--- config.mk ---
export PLATFORM = asap7
export DESIGN_NAME = binary_cellular_automata_2d
export DESIGN_NICKNAME = d
export VERILOG_FILES = /design/src/rtl/ca_pkg.sv /design/src/rtl/ca_cell.sv /design/src/rtl/binary_cellular_automata_2d.sv
export SDC_FILE = /design/constraint.sdc
export NUM_CORES = 1
export LEC_CHECK = 0
export BUFFER_PORTS_ARGS = -buffer_cell BUFx2_ASAP7_75t_R
export CAP_MARGIN = 5
export CORE_MARGIN = 2.5
export CORE_UTILIZATION = 54
export CORNER = BC
export DETAILED_ROUTE_END_ITERATION = 8
export PLACE_DENSITY = 0.85
export SLEW_MARGIN = 15
export SYNTH_ARGS = -nofsm -noshare
export SYNTH_HDL_FRONTEND = slang
export SYNTH_SLANG_ARGS = --single-unit
--- constraint.sdc ---
# times in ps, capacitances in fF
create_clock -name clk -period 155 [get_ports clk]
set_input_delay 31 -clock clk [delete_from_list [all_inputs] [get_ports clk]]
set_output_delay 31 -clock clk [all_outputs]
set_load 2 [all_outputs]
--- src/rtl/ca_pkg.sv ---
// Shared definitions for the binary cellular automaton: neighbourhood width,
// rule type and named Wolfram rules.
package ca_pkg;

    // A radius-1 neighbourhood is left, self and right.
    localparam int NBHD_W = 3;

    // Wolfram rule table: bit k is the next cell value for neighbourhood code k.
    typedef logic [7:0] rule_t;

    localparam rule_t RULE30  = 8'h1E;
    localparam rule_t RULE60  = 8'h3C;
    localparam rule_t RULE90  = 8'h5A;
    localparam rule_t RULE150 = 8'h96;

endpackage : ca_pkg

--- src/rtl/ca_cell.sv ---
// Single automaton cell: a pure lookup of the rule table by the 3-bit
// neighbourhood code {left, self, right}, left neighbour as MSB.
module ca_cell
    import ca_pkg::*;
(
    input  logic  left,
    input  logic  self,
    input  logic  right,
    input  rule_t rule,
    output logic  next
);

    logic [NBHD_W-1:0] code;

    // Form the neighbourhood code and index the rule table with it.
    always_comb begin
        code = {left, self, right};
        next = rule[code];
    end

endmodule : ca_cell

--- src/rtl/binary_cellular_automata_2d.sv ---
// Width-cell, one-dimensional, binary cellular automaton with a radius-1
// neighbourhood and a parameterised Wolfram rule. The seed on `set` is loaded
// on the first enabled edge after reset; every later enabled edge advances
// one generation. All cells update together from the registered state.
//
// Build option: define BCA_NULL_BOUNDARY_EN to make cells beyond either edge
// read as constant 0; otherwise the cell array wraps around cyclically.
module binary_cellular_automata_2d
    import ca_pkg::*;
#(
    parameter int    Width = 16,
    parameter rule_t Rule  = RULE30
) (
    input  logic             clk,
    input  logic             rst,
    input  logic             ce,
    input  logic [Width-1:0] set,
    output logic [Width-1:0] state
);

    // Cell i reads its left neighbour from i+1 and its right neighbour from i-1.
    logic [Width-1:0] left_nb;
    logic [Width-1:0] right_nb;
    logic [Width-1:0] state_next;
    logic             load_pending_reg;

`ifdef BCA_NULL_BOUNDARY_EN
    // Null boundary: the virtual cells past the MSB and LSB are constant 0.
    assign left_nb  = {1'b0, state[Width-1:1]};
    assign right_nb = {state[Width-2:0], 1'b0};
`else
    // Cyclic boundary: the MSB's left neighbour is cell 0 and vice versa.
    assign left_nb  = {state[0], state[Width-1:1]};
    assign right_nb = {state[Width-2:0], state[Width-1]};
`endif

    // One rule lookup per cell; all read the old state, so there is no ripple.
    generate
        for (genvar gi = 0; gi < Width; gi++) begin : g_cell
            ca_cell u_cell (
                .left  (left_nb[gi]),
                .self  (state[gi]),
                .right (right_nb[gi]),
                .rule  (Rule),
                .next  (state_next[gi])
            );
        end
    endgenerate

    // State register: async clear arms a seed load, first enabled edge loads
    // the live value of set, later enabled edges step one generation.
    always_ff @(posedge clk or negedge rst) begin
        if (!rst) begin
            state            <= '0;
            load_pending_reg <= 1'b1;
        end else if (ce) begin
            if (load_pending_reg) begin
                state            <= set;
                load_pending_reg <= 1'b0;
            end else begin
                state <= state_next;
            end
        end
    end

endmodule : binary_cellular_automata_2d

* After elaboration in Yosys (flattened, before gate mapping)
Memories as Yosys holds them, arrays and structs flattened. Cells that the tools add are included. Widths: inputs -> output; s select.
Storage, ports and cells: bits in latches 0, flip-flop bits (word level) 17, memory bits (read-only) 128, word-level logic and storage cells 51, memories 16, memory bits (writable) 0, input bits 19, output and inout bits 16
Cells by class: bitwise operators 0, div/mod/pow operators 0, reduce and logical (&&, ||, !) cells 0, magnitude comparators 16, equality and inequality tests 0, $mul 0, add/subtract/negate cells 0, shift operators 0, mux-type cells 17
Memory list:
- (name not given) | depth 8, width 1, read ports 1, clocked after Yosys merged registers in 0, wr ports 0, RTL line ca_cell.sv:18 | next = rule[code];
- (name not given) | depth 8, width 1, read ports 1, clocked after Yosys merged registers in 0, wr ports 0, RTL line ca_cell.sv:18
- (name not given) | depth 8, width 1, read ports 1, clocked after Yosys merged registers in 0, wr ports 0, RTL line ca_cell.sv:18
- (name not given) | depth 8, width 1, read ports 1, clocked after Yosys merged registers in 0, wr ports 0, RTL line ca_cell.sv:18
- (name not given) | depth 8, width 1, read ports 1, clocked after Yosys merged registers in 0, wr ports 0, RTL line ca_cell.sv:18
- (name not given) | depth 8, width 1, read ports 1, clocked after Yosys merged registers in 0, wr ports 0, RTL line ca_cell.sv:18
- +10 memories
Operators with widths (count):
- $lt 3x4->1 const B | 16
- $mux 1 | 16
- $mux 16 | 1

* Logic depth before layout (Yosys ltp)
Gate-level depths: netlist (run 1).
depth after elaboration 3, mapped depth 5, gate-level depth less buffers 4

* Hierarchy
From an unflattened synthesis (run 1), not the netlist that was laid out.
Second synthesis, totals: cells, all modules 395, area, all modules 38.710 µm²
Modules (own cells, without submodules):
- ca_cell | sequential area each 0.000 µm², cells each 18, area an instance 1.545 µm², times used 16
- binary_cellular_automata_2d | sequential area each 6.444 µm², cells each 107, area an instance 13.982 µm², times used 1

* Worst setup path before layout (run 1)
Ideal clock, no wire load.
path type register -> register, from register load_pending_reg, to register state[7], period minus slack after synthesis 137.8 ps, buffers on the path 1, arrival 123.1 ps, cell stages (with the launch flop) 6, data required time 140.3 ps, setup time 14.7 ps, setup slack 17.2 ps, cells stage by stage DFFASRHQNx1 > INVx3 > BUFx6f > AO21x1 > OA22x2 > AO22x2
Between the ends: cells in the longest elaborated chain, start to end 1
RTL lines:
- start: declaration | RTL line binary_cellular_automata_2d.sv:25 | logic load_pending_reg;
- start signal: assignment | RTL line binary_cellular_automata_2d.sv:55 | load_pending_reg <= 1'b1;
- start signal: assignment | RTL line binary_cellular_automata_2d.sv:59 | load_pending_reg <= 1'b0;
- $mux 16 | RTL line binary_cellular_automata_2d.sv:57 | if (load_pending_reg) begin
- end signal: assignment | RTL line binary_cellular_automata_2d.sv:58 | state <= set;
- end signal: assignment | RTL line binary_cellular_automata_2d.sv:61 | state <= state_next;
- end: declaration | RTL line binary_cellular_automata_2d.sv:18 | output logic [Width-1:0] state
Every way passes these cells. A chain may end at the register's enable or synchronous reset.

* Final worst setup path (run 1)
from register state[13], to output state[13]
No word-level cell between the ends.

==> run_results.csv, run 1 <==
group,metric,value,unit
run_status,status,"finished, final reports clean",
logic_synthesis,synth_area,18.01,sq um
final_layout,fin_cells,235,
final_layout,finish.instance_area,22.79,sq um
clock_tree,cts-buffers-inserted,3,
floorplanning,initial_core_util,0.5825,
sta,timing.final.max_slew_violations,0,
place,routabilityCongestion,0.4795,
worst_setup_path,r2r_cells,4,
worst_setup_path,endpoint,"state[13]",
place,post_dp_cell_area,21.27,sq um
global_routing,grt_max_degree,23,
power_and_ir_drop,power_density,58420,mW/mm^2
logic_synthesis,ys_top_cells_by_count,"33 x AO21x1, 22 x BUFx2, 17 x DFFASRHQNx1, 15 x INVx1, 14 x AND3x1",
worst_setup_path,crit_path_start,"state[13]$_DFFE_PN0P_",
clock_tree,root_buffer,"BUFx2",
floorplanning,row_count,20,
global_routing,grt_first_pass_wirelength,709,um
floorplanning,die_h,10.77,um
power_and_ir_drop,switching_power,0.5026,mW
worst_setup_path,crit_chain,"INVx1 -> BUFx2",
place,placed_cells,217,
place,io_buffers,34,
final_layout,drive_gt1_frac,0.4564,
clock_tree,cts.path.max_buffers,2,
worst_setup_path,start_kind,"flop",
power_and_ir_drop,swShare,0.3775,
logic_synthesis,yosysSeqAreaShare,0.3579,
sta,worst_pin_slew,73.87,ps
logic_synthesis,ys.flop_type,"DFFASRHQNx1",
global_routing,grt_usage,0.04744,
power_and_ir_drop,comb_power_share,0.676,
sta,tns,0,ps
drt,first_pass_iters,2,
drt,drt_wl_total,449,um
worst_setup_path,regToRegEndpoint,"state[5]$_DFFE_PN0P_",
clock_tree,tritoncts,"built",
logic_synthesis,yosys.cell_count.top_type,"AO21x1",
drt,vias_per_cell,6.694,
drt,ant_nets,0,
drt,avgRoutedWirePerCell,1.911,um
logic_synthesis,ys_top_cells_by_area,"DFFASRHQNx1 36%, AO21x1 16%, OA22x2 11%",
logic_synthesis,post_synth.cell_area_avg,0.1259,sq um
worst_setup_path,reg2reg_slack,12,ps
sta,finClkSkew,2.534,ps
global_routing,grt_pass1_vias,1434,
floorplanning,die_x,10.77,um
sta,period_share,0.9669,
clock_tree,htreeDepth,1,
logic_synthesis,ys_ff_latch,17,
drt,m2Wirelength,142,um
logic_synthesis,syn_inst,143,
worst_setup_path,slowest_delay,48,ps
sta,period_minus_slack,149.9,ps
logic_synthesis,ys_types,17,
logic_synthesis,ys_async_sr_fraction,1.000,
place,place_hpwl,338.1,um
worst_setup_path,critPathSlowestCell,"DFFASRHQNx1",
final_layout,largest_reg_flops,16,
power_and_ir_drop,internal_power,0.8288,mW
drt,dr_wl_m3,216,um
sta,setup_viol,0,
worst_setup_path,worst-path-max-fanout,4,
sta,rsz0062_at_grt,"no",
logic_synthesis,yosysTopAreaCellShare,0.3579,
drt,drt_iter0_markers,48,
final_layout,diodes,0,
clock_tree,cts.sinks,17,
power_and_ir_drop,power.total,1.331,mW
logic_synthesis,yosysWarnings,1,
floorplanning,coreArea,30.91,sq um
floorplanning,die_area,116.1,sq um
final_layout,fill_cells,156,
floorplanning,io_pins,35,
worst_setup_path,cp_data_required_time,124,ps
job,max-cap-violations,0,
hold_path,hold_class,"input port to asynchronous set/reset pin",
final_layout,area_delta_synth_final,26.56,%
drt,routed-via-count,1573,
power_and_ir_drop,vdd_drop_max,27.59,mV
worst_setup_path,worst-setup-path-type,"flop to output port",
worst_setup_path,cp.arrival,119,ps
sta,max_freq,6.673,GHz
final_layout,nets,215,
worst_setup_path,crit-reg2reg-launch,"load_pending_reg$_DFFE_PN1P_",
global_routing,overflow,0,
power_and_ir_drop,leakagePower,10.79,nW
sta,hold_viol,0,
logic_synthesis,synth.largest_area_cell,"DFFASRHQNx1",
clock_tree,clk_pin_slew,25,ps
power_and_ir_drop,share_seq_of_total_power,0.256,
sta,relSlewSlack,0.7692,
sta,worst_hold_slack,12.32,ps
drt,drc_errors,0,
drt,m4_length,63,um
power_and_ir_drop,power.clock.fraction,0.068,
clock_tree,clock_latency,34,ps
worst_setup_path,crit_path_end_kind,"output port",
[placed cells by master (no fill, tap or decap)]
| cell type | Yosys | layout |
|---|---|---|
| NOR2x1 | 1 | 1 |
| AND2x2 | 2 | 2 |
| TIEHIx1 | 1 | 17 |
| INVx3 | 1 | 1 |
| BUFx6f | 1 | 1 |
| AO21x1 | 33 | 33 |
| AND3x1 | 14 | 14 |
| BUFx2 | 22 | 38 |
| DFFASRHQNx1 | 17 | 17 |
| INVx2 | 2 | 2 |
| OA21x2 | 3 | 3 |
| INVx4 | 0 | 1 |
| AND4x1 | 2 | 2 |
| AO22x2 | 7 | 7 |
| INVx1 | 15 | 15 |
| OA22x2 | 13 | 13 |
| AO21x2 | 2 | 2 |
| AO22x1 | 7 | 7 |
| BUFx3 | 0 | 19 |
[how the worst min path moves through the flow]
stage / depth (start not counted) / start / slack [ps] / to
6_report: 2 / rst / 12 / state[14]$_DFFE_PN0P_
5_1_grt: 2 / rst / 10 / state[12]$_DFFE_PN0P_
4_1_cts: 1 / rst / 0.1 / state[13]$_DFFE_PN0P_
3_5_place_dp: 1 / rst / 40 / state[13]$_DFFE_PN0P_
3_3_place_gp: 1 / rst / 39 / state[13]$_DFFE_PN0P_
2_1_floorplan: 0 / rst / 5 / load_pending_reg$_DFFE_PN1P_
[power groups by stage]
stage	logic [mW]	registers, mW	clock network (mW)
after global placement	0.737	0.391	0
after global routing	0.935	0.346	0.0983
after detailed placement	0.748	0.394	0
final	0.899	0.341	0.0909
after floorplan	0.633	0.392	0
after CTS	0.891	0.340	0.0926
[area by class of cell]
type,count,area (sq um),share of cell area
sequential,17,6.444,0.2828
inverter,18,0.8456,0.03711
clock inverter,1,0.08748,0.003839
clock buffer,3,0.2187,0.009597
tap,40,1.166,0.05118
timing repair buffer,55,4.359,0.1913
tie,17,0.7436,0.03263
multi-input combinational,84,8.923,0.3916
[critical path, delay by kind of cell, from the launching register on]
family                 cells  cell delay (ps)
buffers and inverters      2               36
DFF                        1               48
[per-stage QoR]
stage | setup slack [ps] | utilization
after floorplan | 17.21 | -
after global placement | 6.384 | 0.6882
after detailed placement | 6.004 | 0.6882
after CTS | 5.272 | 0.7321
after global routing | 0.2275 | 0.7373
final | 5.138 | 0.7373
[kinds of logic after synthesis]
family | synth area share
other cells | 0.002429
compound gates | 0.4016
simple gates | 0.09393
flops | 0.3579
buf+inv | 0.1441
[metal layers]
| metal | GRT usage | vias up | part of all wire |
|---|---|---|---|
| M5 | 0.01815 | 0 | 0.056 |
| M4 | 0.02528 | 22 | 0.14 |
| M2 | 0.09678 | 849 | 0.32 |
| M1 | - | 583 | - |
| M7 | 0 | - | 0 |
| M6 | 0 | 0 | 0 |
| M3 | 0.09172 | 119 | 0.48 |
[what timing repair did]
| item | 4_1_cts | 5_1_grt |
|---|---|---|
| gates cloned | 0 | 0 |
| resized for setup | 0 | 0 |
| setup buffers | 12 | 1 |
| setup endpoints to repair | 12 | 1 |
| hold buffers | 0 | 1 |
| endpoints found under the hold margin | 0 | 10 |
| pin swaps | 0 | 0 |
No activity file was read; power rests on OpenSTA's default activity.
==> run 2, diff against run 1 <==
- CELL_PAD_IN_SITES_DETAIL_PLACEMENT: unset -> 1
- CELL_PAD_IN_SITES_GLOBAL_PLACEMENT: unset -> 1
- CORE_UTILIZATION: 54 -> 41
- PLACE_DENSITY: 0.85 -> 0.84
==> run 2 against run 1 <==
  * Utilization decreased by 18 points
  * Non-clock buffer count unchanged
  * Hold slack got worse by 3.4 ps
  * Largest power group unchanged
==> run_results.csv, run 2 (synthesized netlist as in run 1, its figures left out) <==
group,metric,value,unit
floorplanning,die_h,11.63,um
drt,drc_errors,0,
global_routing,overflow,0,
global_routing,grt_max_degree,20,
clock_tree,clk_pin_slew,23,ps
sta,worst_pin_slew,78.21,ps
power_and_ir_drop,power.total,1.328,mW
power_and_ir_drop,vdd_drop_max,13.46,mV
drt,drt_wl_total,506,um
final_layout,fill_cells,319,
final_layout,largest_reg_flops,16,
clock_tree,root_buffer,"BUFx2",
sta,hold_viol,0,
floorplanning,coreArea,40.91,sq um
final_layout,layout_commonest_cell,"BUFx2",
floorplanning,io_pins,35,
hold_path,hold_class,"input port to flop",
sta,rsz0062_at_grt,"no",
drt,routed-via-count,1559,
worst_setup_path,reg2reg_slack,10,ps
clock_tree,tritoncts,"built",
final_layout,finish.instance_area,22.89,sq um
sta,max_freq,6.737,GHz
final_layout,final_cell_mix,"39 x BUFx2, 33 x AO21x1, 20 x BUFx3",
drt,drt_iter0_markers,46,
drt,first_pass_iters,4,
floorplanning,die_area,135.2,sq um
floorplanning,initial_core_util,0.4401,
worst_setup_path,worst-setup-path-type,"flop to output port",
job,max-cap-violations,0,
sta,setup_viol,0,
floorplanning,die_x,11.63,um
worst_setup_path,worst-path-max-fanout,4,
clock_tree,clock_latency,34,ps
sta,relSlewSlack,0.7556,
sta,finClkSkew,2.599,ps
run_status,status,"finished, final reports clean",
worst_setup_path,crit_path_end_kind,"output port",
place,post_dp_cell_area,21.74,sq um
drt,vias_per_cell,6.469,
power_and_ir_drop,power_density,58000,mW/mm^2
final_layout,diodes,0,
worst_setup_path,cp.arrival,117,ps
sta,period_minus_slack,148.4,ps
final_layout,nets,215,
worst_setup_path,cp_data_required_time,124,ps
clock_tree,cts-buffers-inserted,3,
power_and_ir_drop,leakagePower,10.61,nW
final_layout,area_delta_synth_final,27.13,%
place,place_hpwl,393.1,um
global_routing,grt_usage,0.04465,
drt,avgRoutedWirePerCell,2.100,um
clock_tree,cts.sinks,17,
global_routing,grt_pass1_vias,1505,
sta,timing.final.max_slew_violations,0,
worst_setup_path,start_kind,"flop",
sta,period_share,0.9577,
global_routing,grt_first_pass_wirelength,775,um
clock_tree,htreeDepth,1,
place,io_buffers,34,
sta,tns,0,ps
floorplanning,row_count,23,
final_layout,drive_gt1_frac,0.4564,
drt,ant_nets,0,
place,routabilityCongestion,0.4816,
clock_tree,cts.path.max_buffers,2,
==> run 2: cell types whose count changed in the layout (fill, tap and decap cells not counted), sizes merged <==
cell / before / now
INV: 19 / 18
BUF: 58 / 59
==> run 2: power breakdown <==
group | internal [mW] | switching (mW) | total, mW
Combinational | 0.504 | 0.393 | 0.897
Sequential | 0.288 | 0.0531 | 0.341
Clock | 0.0345 | 0.0549 | 0.0894
==> run 2: worst paths after layout <==
kind                                              startpoint                           end  depth (start not counted)
worst min-delay path                                      ce  load_pending_reg$_DFFE_PN1P_                          2
worst min register to register          state[2]$_DFFE_PN0P_          state[2]$_DFFE_PN0P_                          2
worst max-delay path                   state[14]$_DFFE_PN0P_                     state[14]                          2
worst max register to register  load_pending_reg$_DFFE_PN1P_         state[14]$_DFFE_PN0P_                          4
max in group asynchronous                                rst  load_pending_reg$_DFFE_PN1P_                          2
min in group asynchronous                                rst         state[14]$_DFFE_PN0P_                          2
==> run 2: worst max-delay path, stage by stage, from the launching register on <==
cell and delay (ps):
DFFASRHQNx1 47, INVx1 18, BUFx2 19
==> run 2: final cells by class <==
type	count	area [sq um]	area share
clock buffers	4	0.2916	0.01274
inverters	18	0.8456	0.03694
tie cells	17	0.7436	0.03248
flip-flops and latches	17	6.444	0.2815
well taps	46	1.341	0.05860
multi-input cells	84	8.923	0.3898
repair buffers	55	4.301	0.1879
==> run 2: what timing repair did <==
action                                 in CTS  in global routing
endpoints found under the hold margin       0                  2
setup endpoints to repair                   9                  0
setup buffers                               9                  0
hold buffers                                0                  1
gates resized for setup                     0                  0
==> run 2: per-layer routing <==
layer | routed length (um) | global-route usage
M7 | 0 | 0
M6 | 0 | 0
M5 | 25 | 0.01500
M4 | 53 | 0.02058
M3 | 253 | 0.09477
M2 | 174 | 0.08562
==> run 2: per-stage QoR <==
| step | hold slack [ps] | instances | worst slack, ps | util |
|---|---|---|---|---|
| 2_1_floorplan | 5.208 | 159 | 17.21 | - |
| 3_3_place_gp | 39.73 | 227 | 11.50 | 0.5314 |
| 3_5_place_dp | 39.31 | 227 | 7.080 | 0.5314 |
| 4_1_cts | 1.344 | 240 | 4.798 | 0.5577 |
| 5_1_grt | 7.984 | 241 | 1.307 | 0.5595 |
| 6_report | 8.893 | 241 | 6.563 | 0.5595 |
==> run 3, diff against run 2 <==
- CORE_ASPECT_RATIO: unset -> 0.8
==> run 3 against run 2 <==
  * Final cell count is 2.1% lower
  * Maximum frequency is 0.42% higher
  * Total power is 0.32% lower
  * Worst setup slack better by 0.62 ps
  * Combinational power is 0.4% lower
  * Flip-flop and latch count stayed put
  * Die area is 0.30% higher
  * Sequential share of layout area is 0.24 points higher
  * Largest cell class unchanged
  * Non-clock buffer count is 1 lower
  * Wire length is 2.0% lower
==> run_results.csv, run 3 (synthesized netlist as in run 1, its figures left out) <==
group,metric,value,unit
clock_tree,tritoncts,"built",
sta,period_minus_slack,147.8,ps
power_and_ir_drop,power_density,58300,mW/mm^2
final_layout,area_delta_synth_final,26.08,%
clock_tree,cts-buffers-inserted,3,
final_layout,multi_input_area,8.923,sq um
worst_setup_path,cp.arrival,117,ps
global_routing,m2_usage,0.09016,
sta,relSlewSlack,0.7606,
final_layout,largest_reg_flops,16,
drt,drc_errors,0,
final_layout,ff_latch_area,6.444,sq um
sta,hold_viol,0,
clock_tree,cts_resized,0,
sta,period_share,0.9537,
power_and_ir_drop,vdd_drop_max,12.19,mV
drt,vias_per_cell,6.602,
clock_tree,clk_pin_slew,23,ps
sta,worst_pin_slew,76.60,ps
worst_setup_path,cp_data_required_time,124,ps
clock_tree,htreeDepth,1,
worst_setup_path,reg2reg_slack,15,ps
floorplanning,io_pins,35,
worst_setup_path,crit-reg2reg-launch,"load_pending_reg$_DFFE_PN1P_",
floorplanning,initial_core_util,0.4324,
final_layout,diodes,0,
hold_path,hold_class,"input port to asynchronous set/reset pin",
place,place_hpwl,386.2,um
sta,fin_ws,7.182,ps
worst_setup_path,worst-path-max-fanout,4,
drt,routed-via-count,1558,
drt,m4_length,57,um
drt,dr_wl_m3,230,um
global_routing,grt_usage,0.04319,
sta,finClkSkew,3.069,ps
sta,setup_viol,0,
clock_tree,clock_latency,34,ps
global_routing,gr-usage-m3,0.08069,
global_routing,use_m4,0.02228,
clock_tree,cts.path.max_buffers,2,
clock_tree,ctsHoldBuffers,0,
global_routing,grt_pass1_vias,1508,
worst_setup_path,r2r_cells,4,
global_routing,overflow,0,
power_and_ir_drop,power.total,1.323,mW
job,max-cap-violations,0,
final_layout,drive_gt1_frac,0.4536,
sta,tns,0,ps
drt,m2Wirelength,172,um
clock_tree,cts_setup_buffers,8,
sta,rsz0062_at_grt,"no",
place,place_ws,5.290,ps
global_routing,grt_busiest_layer,"M2",
drt,ant_nets,0,
clock_tree,cts.sinks,17,
worst_setup_path,worst-setup-path-type,"flop to output port",
final_layout,layout_commonest_cell,"BUFx2",
final_layout,final_util,0.5452,
global_routing,grt_max_degree,18,
sta,timing.final.max_slew_violations,0,
sta,worst_hold_slack,0.1747,ps
place,routabilityCongestion,0.4992,
power_and_ir_drop,leakagePower,10.56,nW
sta,max_freq,6.765,GHz
floorplanning,die_area,135.6,sq um
final_layout,fill_cells,327,
final_layout,final_cell_mix,"38 x BUFx2, 33 x AO21x1, 20 x BUFx3",
drt,avgRoutedWirePerCell,2.102,um
drt,first_pass_iters,3,
drt,drt_wl_total,496,um
floorplanning,coreArea,41.64,sq um
worst_setup_path,start_kind,"flop",
worst_setup_path,regToRegEndpoint,"state[14]$_DFFE_PN0P_",
run_status,status,"finished, final reports clean",
floorplanning,row_count,21,
place,io_buffers,34,
drt,drt_iter0_markers,53,
floorplanning,die_x,12.41,um
global_routing,grt_first_pass_wirelength,760,um
clock_tree,root_buffer,"BUFx2",
final_layout,nets,214,
floorplanning,die_h,10.93,um
worst_setup_path,crit_path_end_kind,"output port",
-- run 3: stage by stage --
step                area, sq um  cells
floorplan                 18.71    159
global placement          21.71    224
detailed placement        21.71    224
CTS                       22.70    236
global route              22.70    236
finish                    22.70    236
-- run 3: how the worst max path moves through the flow --
stage                                             from                   end  slack [ps]  cells after the start
after global placement                              ce  state[8]$_DFFE_PN0P_           8                      4
final                            state[14]$_DFFE_PN0P_             state[14]           7                      2
after floorplan           load_pending_reg$_DFFE_PN1P_  state[7]$_DFFE_PN0P_          17                      5
after global routing              state[6]$_DFFE_PN0P_              state[6]           2                      2
after detailed placement                            ce  state[8]$_DFFE_PN0P_           5                      4
after CTS                         state[5]$_DFFE_PN0P_              state[5]           7                      2
-- run 3: metal layers --
layer / vias to the layer above / part of all wire
M6: 0 / 0
M2: 848 / 0.35
M3: 103 / 0.46
M5: 0 / 0.071
M4: 26 / 0.11
M7: - / 0
M1: 581 / -
-- run 3: worst max-delay path, stage by stage (launching register included) --
cell and delay (ps):
DFFASRHQNx1 46, INVx1 17, BUFx2 19
-- run 3: layout make-up --
cell class	instances	share of cell area
Multi-Input combinational cell	84	0.3931
Sequential cell	17	0.2839
Timing Repair Buffer	54	0.1863
Tap cell	42	0.05395
Inverter	18	0.03725
Tie cell	17	0.03276
Clock buffer	4	0.01285
-- run 3: power by group --
| group | leakage, nW | internal [mW] | switching (mW) |
|---|---|---|---|
| Sequential | 2.00 | 0.288 | 0.0531 |
| Clock | 0.174 | 0.0345 | 0.0547 |
| Combinational | 8.40 | 0.504 | 0.389 |
